File: config.mk
export PLATFORM = ihp-sg13g2
export DESIGN_NAME = ineq_flag_tally_flat
export DESIGN_NICKNAME = d
export VERILOG_FILES = /design/src/rtl/ineq_tally_pkg.sv /design/src/rtl/ineq_flag_tally_if.sv /design/src/rtl/ineq_bit_counter.sv /design/src/rtl/ineq_flag_tally.sv /design/src/flat_wrapper.sv
export SDC_FILE = /design/constraint.sdc
export NUM_CORES = 1
export LEC_CHECK = 0
export CORE_MARGIN = 25
export CORE_UTILIZATION = 50
export CTS_BUF_LIST = sg13g2_buf_4 sg13g2_buf_8 sg13g2_buf_16
export CTS_CLUSTER_DIAMETER = 150
export DETAILED_ROUTE_END_ITERATION = 12
export DONT_BUFFER_PORTS = 1
export GPL_TIMING_DRIVEN = 0
export PLACE_DENSITY = 0.67
export SLEW_MARGIN = 20
export SYNTH_ARGS = -nofsm -noshare
export SYNTH_HDL_FRONTEND = slang
export SYNTH_SLANG_ARGS = --single-unit
File: constraint.sdc
create_clock -name clk -period 2.9 [get_ports clk]
set_input_delay 0.435 -clock clk [delete_from_list [all_inputs] [get_ports clk]]
set_output_delay 0.435 -clock clk [all_outputs]
set_load 0.005 [all_outputs]
File: src/rtl/ineq_tally_pkg.sv
// Shared types and helpers for the inequality flag tally.
// Holds the FSM encoding, flag indices and the counter-width rule.
package ineq_tally_pkg;

  typedef enum logic [1:0] {
    IDLE,
    ACCUM,
    HOLD
  } state_t;

  localparam int FLAG_BIT0 = 0;
  localparam int FLAG_BIT1 = 1;
  localparam int FLAG_BIT2 = 2;

  // Smallest width whose all-ones value can hold a full window.
  function automatic int min_cw(input int window);
    int c;
    c = 1;
    for (int i = 1; i <= 8; i++) begin
      if (((1 << c) - 1) < window) c = c + 1;
    end
    return c;
  endfunction

endpackage

File: src/rtl/ineq_flag_tally_if.sv
// Sample-in / result-out handshake bundle for ineq_flag_tally.
// master drives samples and takes results; slave is the tally.
interface ineq_flag_tally_if #(
  parameter int CW = 5
);
  logic [3:0]    num_in;
  logic [2:0]    flags_in;
  logic          in_valid;
  logic          in_ready;
  logic [CW-1:0] cnt2;
  logic [CW-1:0] cnt1;
  logic [CW-1:0] cnt0;
  logic [3:0]    last_num;
  logic          out_valid;
  logic          out_ready;

  modport master (
    output num_in, flags_in, in_valid, out_ready,
    input  in_ready, cnt2, cnt1, cnt0, last_num, out_valid
  );

  modport slave (
    input  num_in, flags_in, in_valid, out_ready,
    output in_ready, cnt2, cnt1, cnt0, last_num, out_valid
  );
endinterface

File: src/rtl/ineq_bit_counter.sv
// Per-flag set counter: synchronous clear, then increment.
// Reset and clear both zero it; clear wins over increment.
module ineq_bit_counter #(
  parameter int CW = 5
) (
  input  logic          clk,
  input  logic          reset,
  input  logic          clr,
  input  logic          inc,
  output logic [CW-1:0] count
);

  always_ff @(posedge clk) begin
    if (reset) begin
      count <= '0;
    end else if (clr) begin
      count <= '0;
    end else if (inc) begin
      count <= count + 1'b1;
    end
  end

endmodule

File: src/rtl/ineq_flag_tally.sv
// Windowed tally of the 3-bit inequality flags with a held result.
// FSM IDLE/ACCUM/HOLD; in_ready and out_valid decode the state register.
module ineq_flag_tally
  import ineq_tally_pkg::*;
#(
  parameter int WINDOW = 16,
  parameter int CW     = 5
) (
  input  logic clk,
  input  logic reset,
  input  logic clear,
  ineq_flag_tally_if.slave bus
);

  if (WINDOW < 1 || WINDOW > 255) begin : g_bad_window
    $error("ineq_flag_tally: WINDOW out of range 1..255");
  end

  if (CW < min_cw(WINDOW)) begin : g_bad_cw
    $error("ineq_flag_tally: CW too narrow for WINDOW");
  end

  localparam logic [7:0] LAST_IDX = 8'(WINDOW - 1);

  state_t     state;
  state_t     state_next;
  logic [7:0] n;
  logic [3:0] last_q;
  logic       acc;
  logic       win_done;
  logic       clr_cnt;

  assign bus.in_ready  = (state != HOLD);
  assign bus.out_valid = (state == HOLD);
  assign bus.last_num  = last_q;

  // A clear in the same cycle swallows the offered sample.
  assign acc      = bus.in_valid && (state != HOLD) && !clear;
  assign win_done = acc && (n == LAST_IDX);
  assign clr_cnt  = ((state != HOLD) && clear)
                 || ((state == HOLD) && bus.out_ready);

  always_comb begin
    state_next = state;
    unique case (state)
      IDLE, ACCUM: begin
        if (clear)         state_next = IDLE;
        else if (win_done) state_next = HOLD;
        else if (acc)      state_next = ACCUM;
      end
      HOLD: begin
        if (bus.out_ready) state_next = IDLE;
      end
      default: state_next = IDLE;
    endcase
  end

  always_ff @(posedge clk) begin
    if (reset) begin
      state <= IDLE;
    end else begin
      state <= state_next;
    end
  end

  always_ff @(posedge clk) begin
    if (reset) begin
      n <= '0;
    end else if (clr_cnt) begin
      n <= '0;
    end else if (acc) begin
      n <= n + 8'd1;
    end
  end

  always_ff @(posedge clk) begin
    if (reset) begin
      last_q <= '0;
    end else if (win_done) begin
      last_q <= bus.num_in;
    end
  end

  ineq_bit_counter #(.CW(CW)) u_cnt0 (
    .clk   (clk),
    .reset (reset),
    .clr   (clr_cnt),
    .inc   (acc && bus.flags_in[FLAG_BIT0]),
    .count (bus.cnt0)
  );

  ineq_bit_counter #(.CW(CW)) u_cnt1 (
    .clk   (clk),
    .reset (reset),
    .clr   (clr_cnt),
    .inc   (acc && bus.flags_in[FLAG_BIT1]),
    .count (bus.cnt1)
  );

  ineq_bit_counter #(.CW(CW)) u_cnt2 (
    .clk   (clk),
    .reset (reset),
    .clr   (clr_cnt),
    .inc   (acc && bus.flags_in[FLAG_BIT2]),
    .count (bus.cnt2)
  );

endmodule
File: src/flat_wrapper.sv
// flat-port wrapper written by rule: the top's interface ports become plain ports
module ineq_flag_tally_flat import ineq_tally_pkg::*;
#(
  parameter int WINDOW = 16,
  parameter int CW     = 5
)
  (clk, reset, clear, bus_num_in, bus_flags_in, bus_in_valid, bus_out_ready, bus_in_ready, bus_cnt2, bus_cnt1, bus_cnt0, bus_last_num, bus_out_valid);
  ineq_flag_tally_if #(.CW(CW)) bus_i ();
  input  logic clk;
  input  logic reset;
  input  logic clear;
  input wire logic [$bits(bus_i.num_in)-1:0] bus_num_in;
  input wire logic [$bits(bus_i.flags_in)-1:0] bus_flags_in;
  input wire logic [$bits(bus_i.in_valid)-1:0] bus_in_valid;
  input wire logic [$bits(bus_i.out_ready)-1:0] bus_out_ready;
  output wire logic [$bits(bus_i.in_ready)-1:0] bus_in_ready;
  output wire logic [$bits(bus_i.cnt2)-1:0] bus_cnt2;
  output wire logic [$bits(bus_i.cnt1)-1:0] bus_cnt1;
  output wire logic [$bits(bus_i.cnt0)-1:0] bus_cnt0;
  output wire logic [$bits(bus_i.last_num)-1:0] bus_last_num;
  output wire logic [$bits(bus_i.out_valid)-1:0] bus_out_valid;
  assign bus_i.num_in = bus_num_in;
  assign bus_i.flags_in = bus_flags_in;
  assign bus_i.in_valid = bus_in_valid;
  assign bus_i.out_ready = bus_out_ready;
  assign bus_in_ready = bus_i.in_ready;
  assign bus_cnt2 = bus_i.cnt2;
  assign bus_cnt1 = bus_i.cnt1;
  assign bus_cnt0 = bus_i.cnt0;
  assign bus_last_num = bus_i.last_num;
  assign bus_out_valid = bus_i.out_valid;
  ineq_flag_tally #(.WINDOW(WINDOW), .CW(CW)) u_core (.clk(clk), .reset(reset), .clear(clear), .bus(bus_i));
endmodule
* After elaboration in Yosys (flattened, before gate mapping)
Cells that the tools add are included.
** Cells by class
- Add/sub/neg operators :: 4
- Eq/ne operators :: 6
- Reduce and logical (&&, ||, !) cells :: 14
- Mux-type cells :: 5
** Operators with widths (count)
- 5-bit by 1-bit adder with 5-bit output (second input constant) :: 3
- 8-bit by 1-bit adder with 8-bit output (second input constant) :: 1
- 8-bit by 4-bit == test with 1-bit output (second input constant) :: 1
- 1-bit logical AND :: 8
- 2-bit 2-to-1 mux :: 4
- 2-bit inequality test (second input constant) :: 2
- 4-bit by 2-bit inequality test with 1-bit output (second input constant) :: 1
- 2-bit one-hot mux with 2 select lines :: 1
- 2-bit OR reduction :: 2
- 2-bit by 1-bit == test with 1-bit output (second input constant) :: 1
- 2-bit == test (second input constant) :: 1
- 2-bit logical NOT :: 1
- 2-bit AND reduction :: 1
- 1-bit logical NOT :: 1
- 1-bit logical OR :: 1
** Storage, ports and cells
- Register bits :: 29
- Word-level logic and storage cells :: 35

* Logic depth before layout (Yosys ltp)
Gate-level depths: netlist (run 1).
- Word-level depth :: 7
- Mapped depth :: 6
- Mapped depth without buffers :: 5

* By module
From an unflattened synthesis (run 1), not the netlist that was laid out.
** Unflattened totals
- Cells, all modules :: 144
- Area total of the unflattened synthesis :: 2547.4 µm²
** Modules (own cells, without submodules)
- ineq_flag_tally :: instances 1, cells each 78, area an instance 1311.8 µm²
- ineq_bit_counter :: instances 3, cells each 22, area an instance 411.9 µm²

* Worst setup path before layout (run 1)
OpenSTA, ideal clock, no wires.
- Kind :: input-to-reg
- Start :: input clear
- End :: register u_core.last_q[0], in the netlist u_core.bus.last_num[0]
- Library setup time :: 0.122 ns
- Slack :: 1.758 ns
- Cell stages on the path :: 5
- Buffers on the path :: 1
- Data required time :: 2.778 ns
- Arrival time :: 1.021 ns
- Path through :: nand2b_1 nor3_2 and2_1 buf_8 mux2_1
** On the way
- Longest elaborated chain between the ends :: 3
** Ends and longest elaborated chain
- from (decl) :: line flat_wrapper.sv:11 : input logic clear;
- 1-bit logical NOT :: line ineq_flag_tally.sv:38 : assign acc = bus.in_valid && (state != HOLD) && !clear;
- 1-bit logical AND :: line ineq_flag_tally.sv:38
- 1-bit logical AND :: line ineq_flag_tally.sv:39 : assign win_done = acc && (n == LAST_IDX);
- to (signal assigned) :: line ineq_flag_tally.sv:80 : last_q <= bus.num_in;
- to (decl) :: line ineq_flag_tally.sv:28 : logic [3:0] last_q;
No other way between the ends.
A chain may end at the register's enable or synchronous reset.

* Final worst setup path (run 1)
- Start :: register u_core.state[0]
- End :: output bus_in_ready
** On the way
- Longest elaborated chain between the ends :: 1
** Ends and longest elaborated chain
- from (decl) :: line ineq_flag_tally.sv:25 : state_t state;
- from (signal assigned) :: line ineq_flag_tally.sv:62 : state <= state_next;
- 2-bit inequality test :: line ineq_flag_tally.sv:33 : assign bus.in_ready = (state != HOLD);
- to (decl) :: line flat_wrapper.sv:16 : output wire logic [$bits(bus_i.in_ready)-1:0] bus_in_ready;
No other way between the ends.

==> results by group, run 1 <==
Outcome
  – Status: completed

Global routing
  – Vias in the first global route: 1066
  – Gr ovfl total: 0
  – GR Util Metal2: 10.9%
  – Grt peak-use layer: Metal2
  – Largest net degree at the start of global routing: 9
  – First-pass GRT wire length: 7280 um
  – GR Util Metal4: 0%
  – GRT Total Usage: ~4.5%
  – Metal3 usage: 7.35%
  – Initial antenna violation count: 0

Layout
  – Util after Layout: 62.3%
  – Design Area, Final: around 0.0031 sq mm
  – Final Non-Filler Cells: 195
  – Fillers: 261
  – Commonest non-fill, non-tap cells in the layout: dfrbpq_1 (29), tiehi (29), nor2_1 (25), xnor2_1 (13)
  – P&R area growth vs syn: 15.1%
  – Fin nets: 206
  – Antenna cell count: 0
  – Share of layout cells above drive strength 1: 8.72%

Critical path
  – Critical Path AT: 0.87 ns
  – Critical R2R Capture: u_core.n[1]$_SDFFE_PP0P_
  – R2R Path Start: u_core.state[0]$_SDFFE_PP0P_
  – CP Max Fanout: 8
  – Crit start category: flip-flop
  – R2r setup slk: 1.75 ns
  – Reg2reg path depth: 7
  – Worst setup EP type: output pin
  – WP data required: approximately 2.5 ns
  – Crit Path Class: flip-flop to output pin

Logic synthesis
  – Synth unique cells: 27
  – Syn. warnings: 1
  – FF+latch count, synth: 29
  – Cells after Synth: 148
  – Part of the Yosys area used for sequential elements: roughly 54%
  – Ys flop type: dfrbpq_1
  – Synth Cell Area: 0.00265 sq mm
  – Mapped Avg Cell Area: 17.9 sq um

Placement
  – I/O Buffers: 0
  – DP Worst Slack: 1.46 ns
  – RePlAce Congestion: between 0.4 and 0.5
  – Inst Count DP: 183
  – Area after DPL: roughly 0.0029 sq mm
  – Dpl hpwl: 3750 um

Floorplan
  – Number of placed I/O pins: 33
  – N_taps: 0
  – Row Count: 18
  – Core ar.: 0.00490 sq mm
  – Die Height: 123 um
  – Initial Utilization: roughly 54%
  – DIE AREA: approximately 0.015 sq mm
  – Die X: about 120 um

Pwr
  – Pwr Density: 257 mW/mm^2
  – Total power: just under 0.8 mW
  – Maximum vdd drop: slightly below 0.002 V
  – P_leak: 125 nW

Detailed routing
  – Final ANT Viol Nets: 0
  – Initial DRC count: 26
  – Vias per Instance: 5.43
  – Via count: 1058
  – DRC Markers: 0
  – WL per Instance: between 20 and 25 um
  – Pre-antenna DRT Iters: 4
  – Final wirelength: between 4000 and 5000 um

STA
  – Worst-Margin Slew: 0.244 ns
  – Slew headroom: 90.3%
  – Fmax: 0.768 GHz
  – Clk_skew: 0.00590 ns
  – Crit share post-route: 44.9%
  – Hold slack: 0.277 ns
  – Max Slew Vio Count: 0
  – Max-fanout violation count: 0
  – Final setup viols: 0
  – Sum Neg Setup Slack: 0 ns
  – Fin crit period: roughly 1.3 ns
  – Final Hold Viols: 0
  – Final worst slack: approximately 1.6 ns
  – Unrepaired setup endpoints after global routing: no

Clock network
  – Clock tree root driver cell: buf_4
  – Hold_buf cts: 0
  – Clock Latency Late Sink: 0.22 ns
  – Postcts setup bufs: 0
  – TritonCTS clock tree: done
  – Total clock sinks: 29
  – Bufs on Longest Clock Path: 2
  – H-Tree Level Count: 3
  – Clock buffer count from CTS: 9
  – Clk pin slew, worst setup/hold paths: 0.04 ns
  – Cts repair resizes: 0

Worst hold path
  – Hold Path Origin: clear
  – Worst Hold Class: input port to flip-flop
  – Worst Hold Endpoint: u_core.state[0]$_SDFFE_PP0P_
  – Hold path depth: 1

Run
  – Max-cap violations: 0
## report_power, final
group	total (mW)	switching (mW)	internal, mW
clock	0.216	0.0994	0.116
sequential	0.545	0.00169	0.543
combinational	0.0222	0.0148	0.00741
## kinds of logic after synthesis
group	Yosys count	synth area share [%]
and+or+nand+nor	77	26.0
buffers and inverters	12	4.18
DFF	29	53.6
muxes	4	2.74
xor gates and xnor gates	22	12.1
other	1	0.274
AOI/OAI and AO/OA	3	1.16
## registers in the layout (all words and copies together) (netlist names)
signal               flops
u_core.bus.last_num      4
u_core.u_cnt0.count      5
u_core.u_cnt1.count      5
u_core.state             2
u_core.n                 8
u_core.u_cnt2.count      5
## how the worst max path moves through the flow
| stage | from | end | slack [ns] | cells past startpoint |
|---|---|---|---|---|
| global route | u_core.state[0]$_SDFFE_PP0P_ | bus_in_ready | 1.53 | 3 |
| global placement | clear | u_core.n[7]$_SDFFE_PP0P_ | 1.67 | 5 |
| detailed placement | reset | u_core.n[1]$_SDFFE_PP0P_ | 1.46 | 7 |
| finish | u_core.state[0]$_SDFFE_PP0P_ | bus_in_ready | 1.60 | 3 |
| CTS | u_core.state[0]$_SDFFE_PP0P_ | bus_in_ready | 1.59 | 3 |
| floorplan | clear | u_core.bus.last_num[0]$_SDFFE_PP0P_ | 1.76 | 5 |
## synth_stat cells (3+ instances only)
library cell / number / area share [%]
xor2_1: 9 / 4.9
buf_1: 3 / 0.82
nor2_1: 25 / 6.8
nor3_1: 8 / 2.7
inv_1: 3 / 0.62
nand3_1: 10 / 3.4
nor4_1: 7 / 2.9
dfrbpq_1: 29 / 54
buf_2: 3 / 1.0
nand4_1: 7 / 2.9
nor2b_1: 10 / 3.4
xnor2_1: 13 / 7.1
nand2_1: 3 / 0.82
mux2_1: 4 / 2.7
## critical path, cell delays in order (launching register included)
cell and delay, ns:
dfrbpq_1 0.19, nand2b_1 0.12, buf_1 0.13, buf_1 0.21
## per-layer routing
metal / wire length [um] / share of wire (%)
Metal2: 2550 / 54
Metal3: 2130 / 45
Metal4: 75 / 1.6
Metal5: 0 / 0
## cell type report
class	count	area, sq um	area share (%)
Sequential cell	29	1420	46.6
Clock inverter	3	16.3	0.535
Clock buffer	9	131	4.28
Buffer	8	87.1	2.86
Timing Repair Buffer	7	50.8	1.67
Multi-Input combinational cell	106	1110	36.4
Tie cell	29	210	6.90
Inverter	4	23.6	0.773
No activity file was read; power rests on OpenSTA's default activity.
==> run 2: changes to the inputs <==
--- a/config.mk
+++ b/config.mk
@@ -5,6 +5,7 @@
 export SDC_FILE = /design/constraint.sdc
 export NUM_CORES = 1
 export LEC_CHECK = 0
+export ABC_AREA = 1
 export CORE_MARGIN = 25
 export CORE_UTILIZATION = 50
 export CTS_BUF_LIST = sg13g2_buf_4 sg13g2_buf_8 sg13g2_buf_16
==> constraint.sdc (replaced) <==
create_clock -name clk -period 1.4 [get_ports clk]
set_input_delay 0.21 -clock clk [delete_from_list [all_inputs] [get_ports clk]]
set_output_delay 0.21 -clock clk [all_outputs]
set_load 0.005 [all_outputs]
==> run 2 against run 1 <==
Clock skew is 0.0021 ns lower. Register-to-register slack worse by 1.6 ns. Routed wire length decreased by 2.7%. Final cell count grew 17%. Design area up 1.1%. First-iteration DRC count rose to 3.0 times the previous value. Flip-flop and latch count unchanged. Non-clock buffer count fell by 6. Via count grew 7.8%. Critical endpoint is now u_core.u_cnt2.count[0]$_SDFFE_PP0P_. Highest routed layer unchanged.
==> results by group, run 2 <==
Logic synthesis
  – FF+latch count, synth: 29 (unchanged)
  – Syn. warnings: 1 (unchanged)
  – Synth unique cells: 22 (-19%)
  – Top-count cell post-synth: nor2_1
  – Synth Cell Area: 0.00267 sq mm (+0.96%)
  – Synth area leaders: dfrbpq_1 (53%), nor2_1 (9.2%), nor3_1 (6.1%), nand2_1 (6.0%), inv_1 (5.1%)
  – Share of the synthesized area in the top cell type: 53.1% (-0.51 points)
  – Cells after Synth: 182 (+23%)
  – Part of the Yosys area used for sequential elements: 53.1% (-0.51 points)
  – Area leader, netlist: dfrbpq_1
  – Mapped Avg Cell Area: 14.7 sq um (-18%)
  – Most frequent cells after synthesis: nor2_1 (34), dfrbpq_1 (29), inv_1 (25)
  – Ys flop type: dfrbpq_1

Run
  – Max-cap violations: 0 (unchanged)

STA
  – Max Slew Vio Count: 0 (unchanged)
  – Clk_skew: 0.00383 ns (-0.00207 ns)
  – Fin crit period: 1.28 ns
  – Max-fanout violation count: 0 (unchanged)
  – Worst-Margin Slew: 0.290 ns (+0.0464 ns)
  – Slew headroom: 88.4% (-1.9 points)
  – Final worst slack: 0.118 ns (-1.48 ns)
  – Final Hold Viols: 0 (unchanged)
  – Fmax: 0.780 GHz
  – Sum Neg Setup Slack: 0 ns (unchanged)
  – Final setup viols: 0 (unchanged)
  – Crit share post-route: between 90% and 100%

Floorplan
  – Row Count: 18 (unchanged)
  – N_taps: 0 (unchanged)
  – DIE AREA: 0.0152 sq mm (+0.57%)
  – Die Height: 123 um (+0.29%)
  – Die X: 123 um (+0.29%)
  – Initial Utilization: 54.2% (+0.16 points)
  – Core ar.: 0.00493 sq mm (+0.67%)
  – Number of placed I/O pins: 33 (unchanged)

Worst hold path
  – Hold Path Origin: reset
  – Worst Hold Class: input port to flip-flop
  – Worst Hold Endpoint: u_core.state[1]$_SDFFE_PP0P_
  – Hold path depth: 1 (unchanged)

Global routing
  – Gr ovfl total: 0 (unchanged)
  – Initial antenna violation count: 0 (unchanged)
  – GRT Total Usage: 4.32% (-0.15 points)
  – Largest net degree at the start of global routing: 9 (unchanged)
  – Vias in the first global route: 1133 (+6.3%)
  – First-pass GRT wire length: 7200 um (-1.1%)

Detailed routing
  – DRC Markers: 0 (unchanged)
  – Final ANT Viol Nets: 0 (unchanged)
  – Pre-antenna DRT Iters: 4 (unchanged)
  – Vias per Instance: 4.98 (-8.2%)
  – Final wirelength: 4620 um (-2.7%)
  – Initial DRC count: 79 (+200%)
  – Via count: 1141 (+7.8%)
  – WL per Instance: 20.2 um (-17%)

Layout
  – Antenna cell count: 0 (unchanged)
  – Commonest non-fill, non-tap cells in the layout: nor2_1 (34), dfrbpq_1 (29), tiehi (29), inv_1 (28), nand2_1 (22)
  – Fillers: 263 (+0.77%)
  – Most common cell after layout, fill and taps aside: nor2_1
  – P&R area growth vs syn: 15.3%
  – Fin nets: 240 (+17%)
  – Share of layout cells above drive strength 1: 12.7% (+3.9 points)
  – Top reg by flops: u_core.n
  – Area of the multi-input gates: 0.00106 sq mm (-4.2%)
  – Max FFs per register: 8 (unchanged)
  – Storage cell area: 0.00142 sq mm (unchanged)

Clock network
  – Clock tree root driver cell: buf_4
  – H-Tree Level Count: 3 (unchanged)
  – Clock buffer count from CTS: 9 (unchanged)
  – Clock Latency Late Sink: 0.21 ns (about the same)
  – Clk pin slew, worst setup/hold paths: 0.04 ns (about the same)
  – Bufs on Longest Clock Path: 2 (unchanged)
  – Total clock sinks: 29 (unchanged)
  – TritonCTS clock tree: done

Outcome
  – Status: completed

Critical path
  – Slowest Stage Delay on Critical Path: 0.22 ns (about the same)
  – Crit Path Class: flip-flop to flip-flop
  – R2r setup slk: 0.12 ns (-1.63 ns)
  – Crit start category: flip-flop
  – Critical Path AT: 1.36 ns (+0.49 ns)
  – Critical Path Source: u_core.state[0]$_SDFFE_PP0P_
  – CP Cell Sequence: inv_4 > nand2_2 > nor2_1 > inv_1 > a21oi_2 > inv_2 > buf_2 > buf_1 > nor3_1
  – R2R Path Start: u_core.state[0]$_SDFFE_PP0P_
  – Slowest CP cell: dfrbpq_1
  – CP Max Fanout: 8 (unchanged)
  – WP data required: 1.48 ns (-0.99 ns)
  – Worst setup EP type: flip-flop
  – Reg2reg path depth: 9 (+2)
  – Critical R2R Capture: u_core.u_cnt2.count[0]$_SDFFE_PP0P_

Placement
  – Dpl hpwl: 3670 um (-2.1%)
  – I/O Buffers: 0 (unchanged)
  – DP Worst Slack: 0.0269 ns (-1.44 ns)
  – RePlAce Congestion: 0.483 (about the same)

Pwr
  – Maximum vdd drop: 0.00473 V (+140%)
  – Pwr Density: 524 mW/mm^2 (+100%)
  – P_leak: 125 nW (+0.15%)
-- run 2: cell count changes in the layout (fill, tap and decap cells not counted), moves of 7 or more --
cell	before	now
a21oi_1	1	9
nor2_1	25	34
nor4_1	7	0
nand2_1	3	22
inv_1	6	28
xnor2_1	13	0
nor3_1	8	18
-- run 2: routing by layer --
layer / track usage (%) / wire (um) / vias to the layer above / part of all wire, %
Metal1: - / - / 657 / -
Metal2: 11.7 / 2810 / 459 / 61
Metal3: 6.19 / 1700 / 25 / 37
Metal4: 0 / 117 / 0 / 2.5
Metal5: 0 / 0 / - / 0
-- run 2: worst max path at each step --
| stage | to | slack, ns | depth (start not counted) |
|---|---|---|---|
| 6_report | u_core.u_cnt2.count[0]$_SDFFE_PP0P_ | 0.12 | 9 |
| 3_3_place_gp | u_core.bus.last_num[0]$_SDFFE_PP0P_ | 0.15 | 8 |
| 2_1_floorplan | u_core.bus.last_num[0]$_SDFFE_PP0P_ | 0.38 | 8 |
| 3_5_place_dp | u_core.n[5]$_SDFFE_PP0P_ | 0.03 | 9 |
| 4_1_cts | u_core.n[5]$_SDFFE_PP0P_ | 0.009 | 9 |
| 5_1_grt | u_core.n[5]$_SDFFE_PP0P_ | -0.02 | 9 |
-- run 2: kinds of logic after synthesis --
group	Yosys count	synth area share, %
flip-flops	29	53.1
AND/OR/NAND/NOR	108	34.2
other	1	0.271
AO/OA/AOI/OAI	11	3.93
buffers and inverters	30	6.85
XOR/XNOR	3	1.63
-- run 2: through the flow --
stage          power, mW  std cells  instance area (sq um)  hold slack (ns)  util (%)
2_1_floorplan       1.18        210                   2880            0.263         -
3_3_place_gp        1.18        210                   2880            0.269      58.4
3_5_place_dp        1.19        211                   2880            0.270      58.5
4_1_cts             1.63        223                   3030           0.0421      61.5
5_1_grt             1.68        229                   3080           0.0284      62.5
6_report            1.61        229                   3080           0.0495      62.5
-- run 2: final cells by class --
cell class	instances	share of cell area, %
Sequential cell	29	46.1
Multi-Input combinational cell	122	34.5
Tie cell	29	6.83
Inverter	28	5.36
Clock buffer	9	4.24
Timing Repair Buffer	7	1.88
Buffer	2	0.589
Clock inverter	3	0.530
-- run 2: report_power, final --
group / total (mW) / switching, mW / internal, mW
clock network: 0.436 / 0.195 / 0.241
logic: 0.0497 / 0.0334 / 0.0163
registers: 1.13 / 0.00320 / 1.13
total: 1.61 / 0.232 / 1.38
-- run 2: critical path, delay by kind of cell, from the launching register on --
kind / cells / cell delay, ns
AOI/OAI and AO/OA: 1 / 0.14
DFF: 1 / 0.22
and+or+nand+nor: 3 / 0.28
buffers and inverters: 5 / 0.51
-- run 2: timing repair --
| item | CTS | global route |
|---|---|---|
| setup buffers | 0 | 6 |
| hold buffers | 0 | 0 |
| setup endpoints to repair | 0 | 15 |
| resized for setup | 0 | 0 |
==> run 3: changes to the inputs <==
--- a/config.mk
+++ b/config.mk
@@ -7,13 +7,14 @@
 export LEC_CHECK = 0
 export ABC_AREA = 1
 export CORE_MARGIN = 25
-export CORE_UTILIZATION = 50
+export CORE_UTILIZATION = 55
 export CTS_BUF_LIST = sg13g2_buf_4 sg13g2_buf_8 sg13g2_buf_16
 export CTS_CLUSTER_DIAMETER = 150
 export DETAILED_ROUTE_END_ITERATION = 12
 export DONT_BUFFER_PORTS = 1
+export GPL_ROUTABILITY_DRIVEN = 0
 export GPL_TIMING_DRIVEN = 0
-export PLACE_DENSITY = 0.67
+export PLACE_DENSITY = 0.73
 export SLEW_MARGIN = 20
 export SYNTH_ARGS = -nofsm -noshare
 export SYNTH_HDL_FRONTEND = slang
==> run 3 against run 2 <==
Routed wire length fell by 2.7%. Highest routed layer unchanged. Non-clock buffer count fell by 3. Via count increased by 3.9%. Power is 0.21% lower. Clock skew shrank 0.0014 ns. Largest power group unchanged.
==> results by group, run 3 (synthesis results as in run 2) <==
Detailed routing
  – DRC Markers: 0 (unchanged)
  – DRT Metal2 WL: 2580 um (-8.1%)
  – Final ANT Viol Nets: 0 (unchanged)
  – Top routing layer used: Metal4
  – WL per Instance: 19.9 um (-1.4%)
  – Via count: 1185 (+3.9%)
  – Metal4 routed WL: 80 um (-32%)
  – Metal3 WL: 1840 um (+8.4%)
  – Pre-antenna DRT Iters: 4 (unchanged)
  – Final wirelength: 4500 um (-2.7%)
  – Initial DRC count: 88 (+11%)
  – Vias per Instance: 5.24 (+5.2%)

Clock network
  – Hold_buf cts: 0 (unchanged)
  – TritonCTS clock tree: done
  – Clk pin slew, worst setup/hold paths: 0.04 ns (about the same)
  – Clock Latency Late Sink: 0.21 ns (about the same)
  – Clock tree root driver cell: buf_4
  – Total clock sinks: 29 (unchanged)
  – Clock buffer count from CTS: 9 (unchanged)
  – H-Tree Level Count: 3 (unchanged)
  – Bufs on Longest Clock Path: 2 (unchanged)

Placement
  – DP Worst Slack: 0.0970 ns (+0.0702 ns)
  – Inst Count DP: 211 (unchanged)
  – Dpl hpwl: 3610 um (-1.7%)
  – Area after DPL: 0.00288 sq mm (unchanged)
  – I/O Buffers: 0 (unchanged)

STA
  – Max Slew Vio Count: 0 (unchanged)
  – Final Hold Viols: 0 (unchanged)
  – Crit share post-route: 87.2% (-4.3 points)
  – Max-fanout violation count: 0 (unchanged)
  – Final setup viols: 0 (unchanged)
  – Fmax: 0.819 GHz (+5.0%)
  – Hold slack: 0.0537 ns (+0.00418 ns)
  – Worst-Margin Slew: 0.305 ns (+0.0152 ns)
  – Sum Neg Setup Slack: 0 ns (unchanged)
  – Fin crit period: 1.22 ns (-0.0607 ns)
  – Unrepaired setup endpoints after global routing: no
  – Clk_skew: 0.00241 ns (-0.00142 ns)
  – Final worst slack: 0.179 ns (+0.0607 ns)
  – Slew headroom: 87.8% (-0.60 points)

Worst hold path
  – Hold path depth: 1 (unchanged)
  – Worst Hold Class: input port to flip-flop

Layout
  – Commonest non-fill, non-tap cells in the layout: nor2_1 (34), dfrbpq_1 (29), tiehi (29), inv_1 (28), nand2_1 (22)
  – Max FFs per register: 8 (unchanged)
  – Share of layout cells above drive strength 1: 13.3% (+0.61 points)
  – Most common cell after layout, fill and taps aside: nor2_1
  – Top reg by flops: u_core.n
  – Util after Layout: 65.2% (+2.7 points)
  – Final Non-Filler Cells: 226 (-1.3%)
  – Fillers: 222 (-16%)
  – Antenna cell count: 0 (unchanged)
  – Design Area, Final: 0.00307 sq mm (-0.53%)
  – P&R area growth vs syn: 14.7%
  – Fin nets: 237 (-1.3%)

Critical path
  – R2R Path Start: u_core.state[0]$_SDFFE_PP0P_
  – Crit Path Class: flip-flop to flip-flop
  – Worst Setup EP: u_core.u_cnt0.count[0]$_SDFFE_PP0P_
  – Critical Path Source: u_core.state[0]$_SDFFE_PP0P_
  – WP data required: 1.48 ns (about the same)
  – Reg2reg path depth: 9 (unchanged)
  – Critical R2R Capture: u_core.u_cnt0.count[0]$_SDFFE_PP0P_
  – Critical Path AT: 1.30 ns (-0.06 ns)
  – R2r setup slk: 0.18 ns (+0.06 ns)
  – Worst setup EP type: flip-flop
  – Crit start category: flip-flop
  – CP Max Fanout: 8 (unchanged)

Global routing
  – Gr ovfl total: 0 (unchanged)
  – Largest net degree at the start of global routing: 9 (unchanged)
  – First-pass GRT wire length: 7050 um (-2.1%)
  – Vias in the first global route: 1126 (-0.62%)
  – Initial antenna violation count: 0 (unchanged)
  – GRT Total Usage: 4.65% (+0.34 points)

Pwr
  – Total power: 1.61 mW (-0.21%)
  – P_leak: 117 nW (-6.5%)
  – Maximum vdd drop: 0.00209 V (-56%)
  – Pwr Density: 525 mW/mm^2 (+0.32%)

Floorplan
  – Number of placed I/O pins: 33 (unchanged)
  – N_taps: 0 (unchanged)
  – Row Count: 18 (unchanged)
  – Die Height: 120 um (-2.8%)
  – Initial Utilization: 56.9% (+2.6 points)
  – Die X: 120 um (-2.8%)
  – Core ar.: 0.00470 sq mm (-4.6%)
  – DIE AREA: 0.0143 sq mm (-5.5%)

Outcome
  – Status: completed

Run
  – Max-cap violations: 0 (unchanged)
## run 3: cell types whose count changed in the layout (fill, tap and decap cells not counted)
cell   delta
buf_1     -4
buf_2     +1
inv_2     -1
inv_4     +1
## run 3: how the worst min path moves through the flow
stage | from | endpoint | slack [ns]
after floorplan | reset | u_core.state[1]$_SDFFE_PP0P_ | 0.26
after global placement | reset | u_core.state[1]$_SDFFE_PP0P_ | 0.27
after detailed placement | reset | u_core.state[1]$_SDFFE_PP0P_ | 0.27
after CTS | reset | u_core.state[1]$_SDFFE_PP0P_ | 0.04
after global routing | reset | u_core.state[1]$_SDFFE_PP0P_ | 0.03
final | reset | u_core.state[1]$_SDFFE_PP0P_ | 0.05
## run 3: layer usage
metal,GRT usage (%),up-vias
Metal1,-,648
Metal4,0,0
Metal3,6.81,19
Metal5,0,-
Metal2,12.5,518
## run 3: repair_timing
action / in CTS / in global routing
setup buffers: 0 / 3
gates resized for setup: 0 / 1
endpoints found under the setup margin: 0 / 12
## run 3: critical path, stage by stage, from the launching register on
cell and delay, ns:
dfrbpq_1 0.21, inv_4 0.03, nand2_2 0.07, nor2_1 0.07, inv_1 0.06, a21oi_2 0.18, inv_4 0.09, buf_2 0.11
buf_1 0.15, nor3_1 0.12
## run 3: area by class of cell
class / count / area [sq um] / share of cell area, %
clock buffer: 9 / 131 / 4.26
buffer: 2 / 18.1 / 0.592
inverter: 28 / 169 / 5.50
sequential: 29 / 1420 / 46.3
multi-input combinational: 122 / 1060 / 34.7
tie: 29 / 210 / 6.86
timing repair buffer: 4 / 38.1 / 1.24
clock inverter: 3 / 16.3 / 0.533
## run 3: where the power goes
part	internal, mW	switching [mW]	total, mW
combinational	0.0156	0.0333	0.0489
clock	0.241	0.193	0.434
sequential	1.13	0.00313	1.13
